File: src/rtl/elevator_pkg.sv
// Shared types, motor encodings and SCAN helpers for the elevator controller.
package elevator_pkg;

    typedef enum logic [2:0] {
        ST_IDLE,
        ST_MOVE_UP,
        ST_MOVE_DOWN,
        ST_DOOR_OPEN,
        ST_DOOR_CLOSE,
        ST_FIRE_RECALL,
        ST_HOLD
    } state_t;

    localparam logic [1:0] MOTOR_STOP = 2'b00;
    localparam logic [1:0] MOTOR_UP   = 2'b01;
    localparam logic [1:0] MOTOR_DOWN = 2'b10;

    // Helpers work on a fixed-width vector; callers zero-extend their pending bits.
    localparam int MAX_FLOORS = 64;

    typedef struct packed {
        state_t next_state;
        logic   dir_up;
    } scan_dec_t;

    function automatic logic req_above(input logic [MAX_FLOORS-1:0] req,
                                       input int unsigned floor);
        logic [MAX_FLOORS-1:0] shifted;
        shifted = (req >> floor) >> 1;
        return |shifted;
    endfunction

    function automatic logic req_below(input logic [MAX_FLOORS-1:0] req,
                                       input int unsigned floor);
        logic [MAX_FLOORS-1:0] below_mask;
        below_mask = (MAX_FLOORS'(1) << floor) - MAX_FLOORS'(1);
        return |(req & below_mask);
    endfunction

    // SCAN choice made whenever the car is parked with the door shut.
    function automatic scan_dec_t scan_decide(input logic here, input logic dir_up,
                                              input logic above, input logic below);
        scan_dec_t d;
        d.next_state = ST_IDLE;
        d.dir_up     = dir_up;
        if (here) begin
            d.next_state = ST_DOOR_OPEN;
        end else if (dir_up && above) begin
            d.next_state = ST_MOVE_UP;
        end else if (!dir_up && below) begin
            d.next_state = ST_MOVE_DOWN;
        end else if (dir_up && below) begin
            d.next_state = ST_MOVE_DOWN;
            d.dir_up     = 1'b0;
        end else if (!dir_up && above) begin
            d.next_state = ST_MOVE_UP;
            d.dir_up     = 1'b1;
        end
        return d;
    endfunction

endpackage

File: src/rtl/elevator_req_latch.sv
// Pending-request register: sticky OR of incoming calls, masked clear (clear wins).
module elevator_req_latch
    import elevator_pkg::*;
#(
    parameter int NUM_FLOORS = 8,
    parameter int FLOOR_W    = $clog2(NUM_FLOORS)
) (
    input  logic                  clk,
    input  logic                  reset,
    input  logic [NUM_FLOORS-1:0] req_set,
    input  logic [NUM_FLOORS-1:0] req_clr,
    input  logic                  en,
    input  logic [FLOOR_W-1:0]    floor,
    output logic [NUM_FLOORS-1:0] pending,
    output logic                  any_above,
    output logic                  any_below
);

    logic [MAX_FLOORS-1:0] pend_ext;

    always_ff @(posedge clk or posedge reset) begin
        if (reset) begin
            pending <= '0;
        end else begin
            pending <= (pending | (en ? req_set : '0)) & ~req_clr;
        end
    end

    always_comb begin
        pend_ext                 = '0;
        pend_ext[NUM_FLOORS-1:0] = pending;
    end

    assign any_above = req_above(pend_ext, 32'(floor));
    assign any_below = req_below(pend_ext, 32'(floor));

endmodule

File: src/rtl/elevator_scan_ctrl.sv
// Single-car SCAN elevator controller with fire recall and power-fail hold.
// Optional DOOR_HOLD_EN adds a door_hold input that extends the door dwell.
module elevator_scan_ctrl
    import elevator_pkg::*;
#(
    parameter int NUM_FLOORS = 8,
    parameter int FLOOR_W    = $clog2(NUM_FLOORS),
    parameter int MOVE_TICKS = 8,
    parameter int DOOR_TICKS = 16
) (
    input  logic                  clk,
    input  logic                  reset,
    input  logic [NUM_FLOORS-1:0] call_up,
    input  logic [NUM_FLOORS-1:0] call_down,
    input  logic [NUM_FLOORS-1:0] car_req,
    input  logic                  fire_alarm,
    input  logic                  power_outage,
`ifdef DOOR_HOLD_EN
    input  logic                  door_hold,
`endif
    output logic [1:0]            motor,
    output logic                  door_open,
    output logic [FLOOR_W-1:0]    floor_display,
    output logic                  dir_up,
    output logic [NUM_FLOORS-1:0] pending,
    output logic                  emergency
);

    localparam int MOVE_W = (MOVE_TICKS > 1) ? $clog2(MOVE_TICKS) : 1;
    localparam int DOOR_W = (DOOR_TICKS > 1) ? $clog2(DOOR_TICKS) : 1;
    localparam logic [MOVE_W-1:0] MOVE_LOAD = MOVE_W'(MOVE_TICKS - 1);
    localparam logic [DOOR_W-1:0] DOOR_LOAD = DOOR_W'(DOOR_TICKS - 1);

    state_t               state, state_nx;
    logic [FLOOR_W-1:0]   floor_q, floor_nx, floor_up, floor_dn;
    logic                 dir_q, dir_nx;
    logic [MOVE_W-1:0]    move_cnt, move_nx;
    logic [DOOR_W-1:0]    door_cnt, door_nx;
    logic [NUM_FLOORS-1:0] req_clr;
    logic                 latch_en, any_above, any_below, hold_req;
    scan_dec_t            dec;

`ifdef DOOR_HOLD_EN
    assign hold_req = door_hold;
`else
    assign hold_req = 1'b0;
`endif

    assign floor_up = floor_q + FLOOR_W'(1);
    assign floor_dn = floor_q - FLOOR_W'(1);
    assign latch_en = (state != ST_FIRE_RECALL) && (state != ST_HOLD);

    elevator_req_latch #(
        .NUM_FLOORS (NUM_FLOORS),
        .FLOOR_W    (FLOOR_W)
    ) u_req_latch (
        .clk       (clk),
        .reset     (reset),
        .req_set   (call_up | call_down | car_req),
        .req_clr   (req_clr),
        .en        (latch_en),
        .floor     (floor_q),
        .pending   (pending),
        .any_above (any_above),
        .any_below (any_below)
    );

    always_ff @(posedge clk or posedge reset) begin
        if (reset) begin
            state    <= ST_IDLE;
            floor_q  <= '0;
            dir_q    <= 1'b1;
            move_cnt <= '0;
            door_cnt <= '0;
        end else begin
            state    <= state_nx;
            floor_q  <= floor_nx;
            dir_q    <= dir_nx;
            move_cnt <= move_nx;
            door_cnt <= door_nx;
        end
    end

    always_comb begin
        state_nx = state;
        floor_nx = floor_q;
        dir_nx   = dir_q;
        move_nx  = move_cnt;
        door_nx  = door_cnt;
        dec      = scan_decide(pending[floor_q], dir_q, any_above, any_below);

        case (state)
            ST_IDLE, ST_DOOR_CLOSE: begin
                if (state == ST_DOOR_CLOSE && hold_req) begin
                    state_nx = ST_DOOR_OPEN;
                    door_nx  = DOOR_LOAD;
                end else begin
                    state_nx = dec.next_state;
                    dir_nx   = dec.dir_up;
                    if (dec.next_state == ST_DOOR_OPEN) begin
                        door_nx = DOOR_LOAD;
                    end
                    // A nonzero count means a move interrupted by HOLD; resume it.
                    if ((dec.next_state == ST_MOVE_UP || dec.next_state == ST_MOVE_DOWN)
                        && move_cnt == '0) begin
                        move_nx = MOVE_LOAD;
                    end
                end
            end
            ST_MOVE_UP, ST_MOVE_DOWN: begin
                if (move_cnt == '0) begin
                    floor_nx = (state == ST_MOVE_UP) ? floor_up : floor_dn;
                    if (pending[floor_nx]) begin
                        state_nx = ST_DOOR_OPEN;
                        move_nx  = '0;
                        door_nx  = DOOR_LOAD;
                    end else begin
                        move_nx = MOVE_LOAD;
                    end
                end else begin
                    move_nx = move_cnt - MOVE_W'(1);
                end
            end
            ST_DOOR_OPEN: begin
                if (hold_req) begin
                    door_nx = DOOR_LOAD;
                end else if (door_cnt == '0) begin
                    state_nx = ST_DOOR_CLOSE;
                end else begin
                    door_nx = door_cnt - DOOR_W'(1);
                end
            end
            ST_FIRE_RECALL: begin
                if (floor_q == '0) begin
                    move_nx = '0;
                end else if (move_cnt == '0) begin
                    floor_nx = floor_dn;
                    move_nx  = (floor_dn == '0) ? '0 : MOVE_LOAD;
                end else begin
                    move_nx = move_cnt - MOVE_W'(1);
                end
            end
            default: ;
        endcase

        // Emergency inputs override whatever the normal sequencing chose.
        if (power_outage) begin
            state_nx = ST_HOLD;
            floor_nx = floor_q;
            dir_nx   = dir_q;
            move_nx  = move_cnt;
            door_nx  = door_cnt;
        end else if (fire_alarm) begin
            if (state != ST_FIRE_RECALL) begin
                state_nx = ST_FIRE_RECALL;
                floor_nx = floor_q;
                dir_nx   = dir_q;
                door_nx  = door_cnt;
                if (floor_q == '0) begin
                    move_nx = '0;
                end else if (move_cnt == '0) begin
                    move_nx = MOVE_LOAD;
                end else begin
                    move_nx = move_cnt;
                end
            end
        end else if (state == ST_FIRE_RECALL || state == ST_HOLD) begin
            state_nx = ST_IDLE;
            dir_nx   = 1'b1;
        end
    end

    always_comb begin
        req_clr = '0;
        if (state_nx == ST_FIRE_RECALL) begin
            req_clr = '1;
        end else begin
            if (state_nx == ST_DOOR_OPEN) begin
                req_clr = req_clr | (NUM_FLOORS'(1) << floor_nx);
            end
            if (state == ST_DOOR_OPEN) begin
                req_clr = req_clr | (NUM_FLOORS'(1) << floor_q);
            end
        end
    end

    always_comb begin
        motor     = MOTOR_STOP;
        door_open = 1'b0;
        emergency = 1'b0;
        case (state)
            ST_MOVE_UP:   motor = MOTOR_UP;
            ST_MOVE_DOWN: motor = MOTOR_DOWN;
            ST_DOOR_OPEN: door_open = 1'b1;
            ST_FIRE_RECALL: begin
                emergency = 1'b1;
                if (floor_q == '0) begin
                    door_open = 1'b1;
                end else begin
                    motor = MOTOR_DOWN;
                end
            end
            ST_HOLD: begin
                emergency = 1'b1;
                door_open = (move_cnt == '0);
            end
            default: ;
        endcase
    end

    assign floor_display = floor_q;
    assign dir_up        = dir_q;

endmodule
File: config.mk
export PLATFORM = asap7
export DESIGN_NAME = elevator_scan_ctrl
export DESIGN_NICKNAME = d
export VERILOG_FILES = /design/src/rtl/elevator_pkg.sv /design/src/rtl/elevator_req_latch.sv /design/src/rtl/elevator_scan_ctrl.sv
export SDC_FILE = /design/constraint.sdc
export NUM_CORES = 1
export LEC_CHECK = 0
export BUFFER_PORTS_ARGS = -buffer_cell BUFx3_ASAP7_75t_R
export CORE_UTILIZATION = 45
export CORNER = WC
export CTS_CLUSTER_DIAMETER = 8
export DETAILED_ROUTE_END_ITERATION = 12
export GPL_TIMING_DRIVEN = 0
export PLACE_DENSITY = 0.74
export REMOVE_ABC_BUFFERS = 1
export SLEW_MARGIN = 20
export SYNTH_ARGS = -nofsm -noshare
export SYNTH_HDL_FRONTEND = slang
export SYNTH_SLANG_ARGS = --single-unit
File: constraint.sdc
# times in ps, capacitances in fF
create_clock -name clk -period 629 [get_ports clk]
set_input_delay 125.8 -clock clk [delete_from_list [all_inputs] [get_ports clk]]
set_output_delay 125.8 -clock clk [all_outputs]
set_load 2 [all_outputs]
==> results.yml, run 1 <==
synth:
  ys_seq_elements: 22
  syn-cell-area_um2: 34.3
  synth-async-reset-ratio_pct: 100
  synth_common_cells: "36 x INVx1, 30 x AO21x1, 22 x DFFASRHQNx1, 22 x OR3x1, 21 x AND2x2"
  synth_top_area_share_pct: 24.3
  synth_top_cell_by_area: "DFFASRHQNx1"
  avgSynthCellArea_um2: 0.120
  ys_seq_area_share_pct: 24.3
  yosys.cell_count.top_type: "INVx1"
  synth_warnings: 1
  yosysUniqueCellTypes: 33
  syn_inst: 286
  synthTopCellsByArea: "DFFASRHQNx1 24%, AO21x1 7.7%, OR3x1 5.6%"
  ys.flop_type: "DFFASRHQNx1"
detailed_routing:
  drt_pass1_iterations: 3
  drtIter0Drc: 68
  viasPerCell: 7.05
  wl_per_cell_um: 1.92
  drc_errors: 0
  ant_nets: 0
  num_vias: 2933
  routed_wl_um: 799
critical_path:
  worst_r2r_startpoint: "floor_display[0]"
  cp-end-kind: "flop"
  crit_required_ps: 705
  criticalPathCategory: "flop to flop"
  worst-path-max-fanout: 5
  reg2reg_setup_slack_ps: 8
  startpoint: "floor_display[0]"
  cp-start-kind: "flop"
  r2r_cells: 9
  arrival_ps: 696
final_layout:
  nFillCells: 417
  finalNonFillerCells: 416
  antenna_cells: 0
  num-nets-final: 381
  drive_gt1_share_pct: 38.6
  final_util_pct: 54.9
  synthToLayoutAreaGrowth_pct: 20.4
  design_area_um2: 41.2
clock_tree:
  clkSinkCount: 22
  clk_path_buf_depth: 2
  cts_tree: "done"
  root_buffer: "BUFx2"
  cts_buffers: 3
  clk_latency_ps: 75
  hold_buffers: 0
  path_clk_slew_ps: 65
  htree_levels: 1
sta:
  finalSetupViolations: 0
  period_share_pct: 98.7
  slew_viol_final: 0
  fin_crit_ps: 621
  worstMarginPinSlew_ps: 156
  timing.final.hold_violations: 0
  rsz0062_at_grt: "false"
  hold_ws_ps: 73.4
  finClkSkew_ps: 9.72
  fmax_mhz: 1610
  slew_headroom_pct: 51.1
pwr:
  leakagePower_nw: 438
  power.total_w: 0.000326
  power.density_nw_per_um2: 7910
  ir_drop_v: 0.00209
floorplan:
  core_um2: 75.1
  dieArea_um2: 115
  row_count: 32
  fp.dieW_um: 10.7
  die_h_um: 10.7
  floorplan.initialDensity_pct: 45.6
  io-pin-count: 44
placed_design:
  place.gp.congestion: 0.552
  port_buffers: 43
  hpwl_um: 613
  placed_cells: 402
  place_area_um2: 39.8
status:
  status: "finished, final reports clean"
grt:
  overflow: 0
  grt_pass1_wl_um: 1230
  grt_usage_pct: 8.35
  first_global_vias: 2719
  grt_max_degree: 23
job:
  max_cap_violations: 0
worst_hold_path:
  min_path_type: "primary input to asynchronous set/reset pin"
-- final timing paths --
check	end
worst min-delay path	door_cnt[3]
worst max-delay path	u_req_latch.pending[0]
min in group clk	state[2]
max in group asynchronous	dir_up
worst min register to register	door_cnt[3]
worst max register to register	u_req_latch.pending[0]
-- per-stage QoR --
step	TNS [ps]	setup slack, ps
after floorplan	-387	-45.0
after global placement	-1331	-106
after detailed placement	-492	-57.9
after CTS	0	7.82
after global routing	0	1.55
final	0	8.27
-- cell families after synthesis --
family	Yosys count	share of synthesized area [%]
simple gates	114	29.9
other cells	1	0.128
compound gates	96	35.9
buf+inv	50	8.38
xor+xnor	3	1.40
flops	22	24.3
-- worst max-delay path: stages, from the launching register on --
cell	delay (ps)
DFFASRHQNx1	120
BUFx3	45
OR2x2	38
OR4x1	84
OA211x2	78
OR3x1	46
OA31x2	54
AO21x1	45
AO211x2	53
OA221x2	59
-- repair_timing --
item	CTS	global route
gates cloned	0	1
setup endpoints to repair	14	8
hold endpoints to repair	0	0
pin swaps	0	1
setup buffers	7	2
resized for setup	1	0
-- layer usage --
metal / up-vias / wire (um) / part of all wire [%] / global-route usage [%]
M1: 1126 / - / - / -
M2: 1581 / 284 / 36 / 19.2
M3: 185 / 411 / 51 / 17.6
M4: 41 / 67 / 8.4 / 1.26
M5: 0 / 36 / 4.5 / 2.33
M6: 0 / 0 / 0 / 0
M7: - / 0 / 0 / 0
-- power breakdown --
group / switching [W] / internal (W)
registers: 0.0000171 / 0.0000487
logic: 0.000124 / 0.000117
clock network: 0.0000104 / 0.00000804
-- final cells by class --
| class | count | area (um2) | area share (%) |
|---|---|---|---|
| multi-input combinational | 214 | 23.2 | 56.3 |
| sequential | 22 | 8.34 | 20.2 |
| timing repair buffer | 54 | 4.84 | 11.7 |
| tap | 64 | 1.87 | 4.52 |
| inverter | 36 | 1.60 | 3.89 |
| tie | 22 | 0.962 | 2.33 |
| clock buffer | 4 | 0.394 | 0.954 |
-- placed cells by master (no fill, tap or decap), types with 6 or more instances in the layout --
cell type    count
DFFASRHQNx1     22
BUFx3           47
AOI21x1          8
OR3x1           22
OA22x2           6
OR2x2           11
OA211x2         10
NAND2x1         20
BUFx2            7
AND2x2          21
INVx1           34
NOR2x1          17
OA21x2          10
OA221x2          8
AND3x1          13
TIEHIx1         22
AO21x1          30
-- flip-flops by register name, summed over array words and instances (netlist names) --
signal and cells:
dir_up 1, door_cnt 4, floor_display 3, move_cnt 3, state 3, u_req_latch.pending 8
Note: power is estimated with default switching activity, not from simulation.
==> run 2: changes to the inputs <==
- PLACE_DENSITY: 0.74 -> not set
- PLACE_DENSITY_LB_ADDON: not set -> 0.05
==> results.yml, run 2 (synthesis results as in run 1) <==
status:
  status: "finished, final reports clean"
sta:
  period_share_pct: 97.7
  rsz0062_at_grt: "false"
  fmax_mhz: 1630
  worstMarginPinSlew_ps: 157
  slew_viol_final: 0
  finalSetupViolations: 0
  fin_crit_ps: 615
  timing.final.hold_violations: 0
  slew_headroom_pct: 50.9
  finClkSkew_ps: 7.45
  fin_ws_ps: 14.4
grt:
  first_global_vias: 2683
  overflow: 0
  grt_usage_pct: 8.93
  grt_max_degree: 23
  grt_pass1_wl_um: 1290
final_layout:
  largest_reg_flops: 8
  finalNonFillerCells: 414
  drive_gt1_share_pct: 38.3
  regMostFlops: "u_req_latch.pending"
  final_cell_mix: "47 x BUFx3, 34 x INVx1, 30 x AO21x1"
  nFillCells: 461
  design_area_um2: 40.8
  layout_commonest_cell: "BUFx3"
  register_area_um2: 8.34
  synthToLayoutAreaGrowth_pct: 19.0
  multiInputGateArea_um2: 23.0
  final_util_pct: 54.3
  antenna_cells: 0
  num-nets-final: 380
  reg_top3: "u_req_latch.pending: 8 flops, door_cnt: 4 flops"
detailed_routing:
  routed_wl_um: 820
  ant_nets: 0
  num_vias: 2982
  drt_pass1_iterations: 2
  wl_per_cell_um: 1.98
  viasPerCell: 7.20
  drtIter0Drc: 86
  drc_errors: 0
critical_path:
  critPathTopFamily: "compound AO/OA/AOI/OAI gates"
  crit_path_end: "u_req_latch.pending[7]"
  crit_required_ps: 707
  startpoint: "floor_display[0]"
  criticalPathCategory: "flop to flop"
  critical_path_buf_inv_count: 1
  crit_path_top_delay_cell: "DFFASRHQNx1"
  reg2reg_setup_slack_ps: 14
  cp_slowest_stage_delay_ps: 106
  worst-path-max-fanout: 9
  worst_r2r_startpoint: "floor_display[0]"
  r2r_cells: 9
  cp-start-kind: "flop"
  arrival_ps: 692
  cp.depth: 9
  path_cells: "BUFx2, OR2x2, OR4x1, OA211x2, OR3x1, OA31x2, AO21x1, AO211x2, OA221x2"
  r2r_end: "u_req_latch.pending[7]"
  cp-end-kind: "flop"
placed_design:
  place_area_um2: 39.8
  pre_cts_slack_ps: -68.4
  hpwl_um: 637
  placed_cells: 402
  place.gp.congestion: 0.549
  port_buffers: 43
floorplan:
  fp.dieW_um: 10.7
  dieArea_um2: 115
  die_h_um: 10.7
  floorplan.initialDensity_pct: 45.6
  core_um2: 75.1
  row_count: 32
  io-pin-count: 44
clock_tree:
  cts_buffers: 3
  clk_latency_ps: 74
  hold_buffers: 0
  clk_path_buf_depth: 2
  root_buffer: "BUFx2"
  clkSinkCount: 22
  path_clk_slew_ps: 63
  cts_tree: "done"
  htree_levels: 1
pwr:
  ir_drop_v: 0.00220
  leakagePower_nw: 432
  power.density_nw_per_um2: 7830
job:
  max_cap_violations: 0
worst_hold_path:
  min_path_type: "primary input to asynchronous set/reset pin"
-- run 2: cell count changes in the layout (fill, tap and decap cells not counted) --
cell | previous run | this run
AO211x2 | 4 | 3
BUFx6f | 3 | 2
INVx3 | 0 | 1
INVx2 | 2 | 1
BUFx8 | 1 | 0
BUFx2 | 7 | 8
-- run 2: cell type report --
cell class                 instances  area share (%)
clock buffer                       3           0.536
tie                               22            2.36
tap                               64            4.58
inverter                          36            3.97
sequential                        22            20.5
multi-input combinational        213            56.4
timing repair buffer              54            11.7
-- run 2: how the worst min path moves through the flow --
stage | startpoint | to | slack [ps]
after global placement | door_cnt[3] | door_cnt[3] | 109
final | reset | door_cnt[1] | 75
after detailed placement | dir_up | dir_up | 110
after floorplan | dir_up | dir_up | 102
after global routing | power_outage | state[2] | 77
after CTS | reset | door_cnt[1] | 77
-- run 2: power by group --
group / leakage, nW / switching (W) / total (W) / internal, W
clock network: 2.83 / 0.0000105 / 0.0000144 / 0.00000388
logic: 370 / 0.000125 / 0.000239 / 0.000115
registers: 59.1 / 0.0000166 / 0.0000654 / 0.0000487
total: 432 / 0.000152 / 0.000319 / 0.000167
-- run 2: what timing repair did --
item,in CTS,in global routing
setup buffers,8,1
gates resized for setup,1,1
setup endpoints to repair,18,8
pin swaps,0,1
-- run 2: stage by stage --
step                      total power (W)  TNS, ps  hold slack, ps
after global routing             0.000332        0            77.3
after global placement           0.000295    -1519             109
after CTS                        0.000318        0            76.8
final                            0.000319        0            75.1
after detailed placement         0.000299     -636             110
after floorplan                  0.000252     -387             102
-- run 2: metal layers --
| layer | vias up | track usage (%) | wire length, um |
|---|---|---|---|
| M6 | 0 | 0 | 0 |
| M1 | 1120 | - | - |
| M4 | 37 | 2.34 | 81 |
| M3 | 211 | 17.8 | 388 |
| M2 | 1614 | 21.5 | 322 |
| M5 | 0 | 1.76 | 26 |
| M7 | - | 0 | 0 |
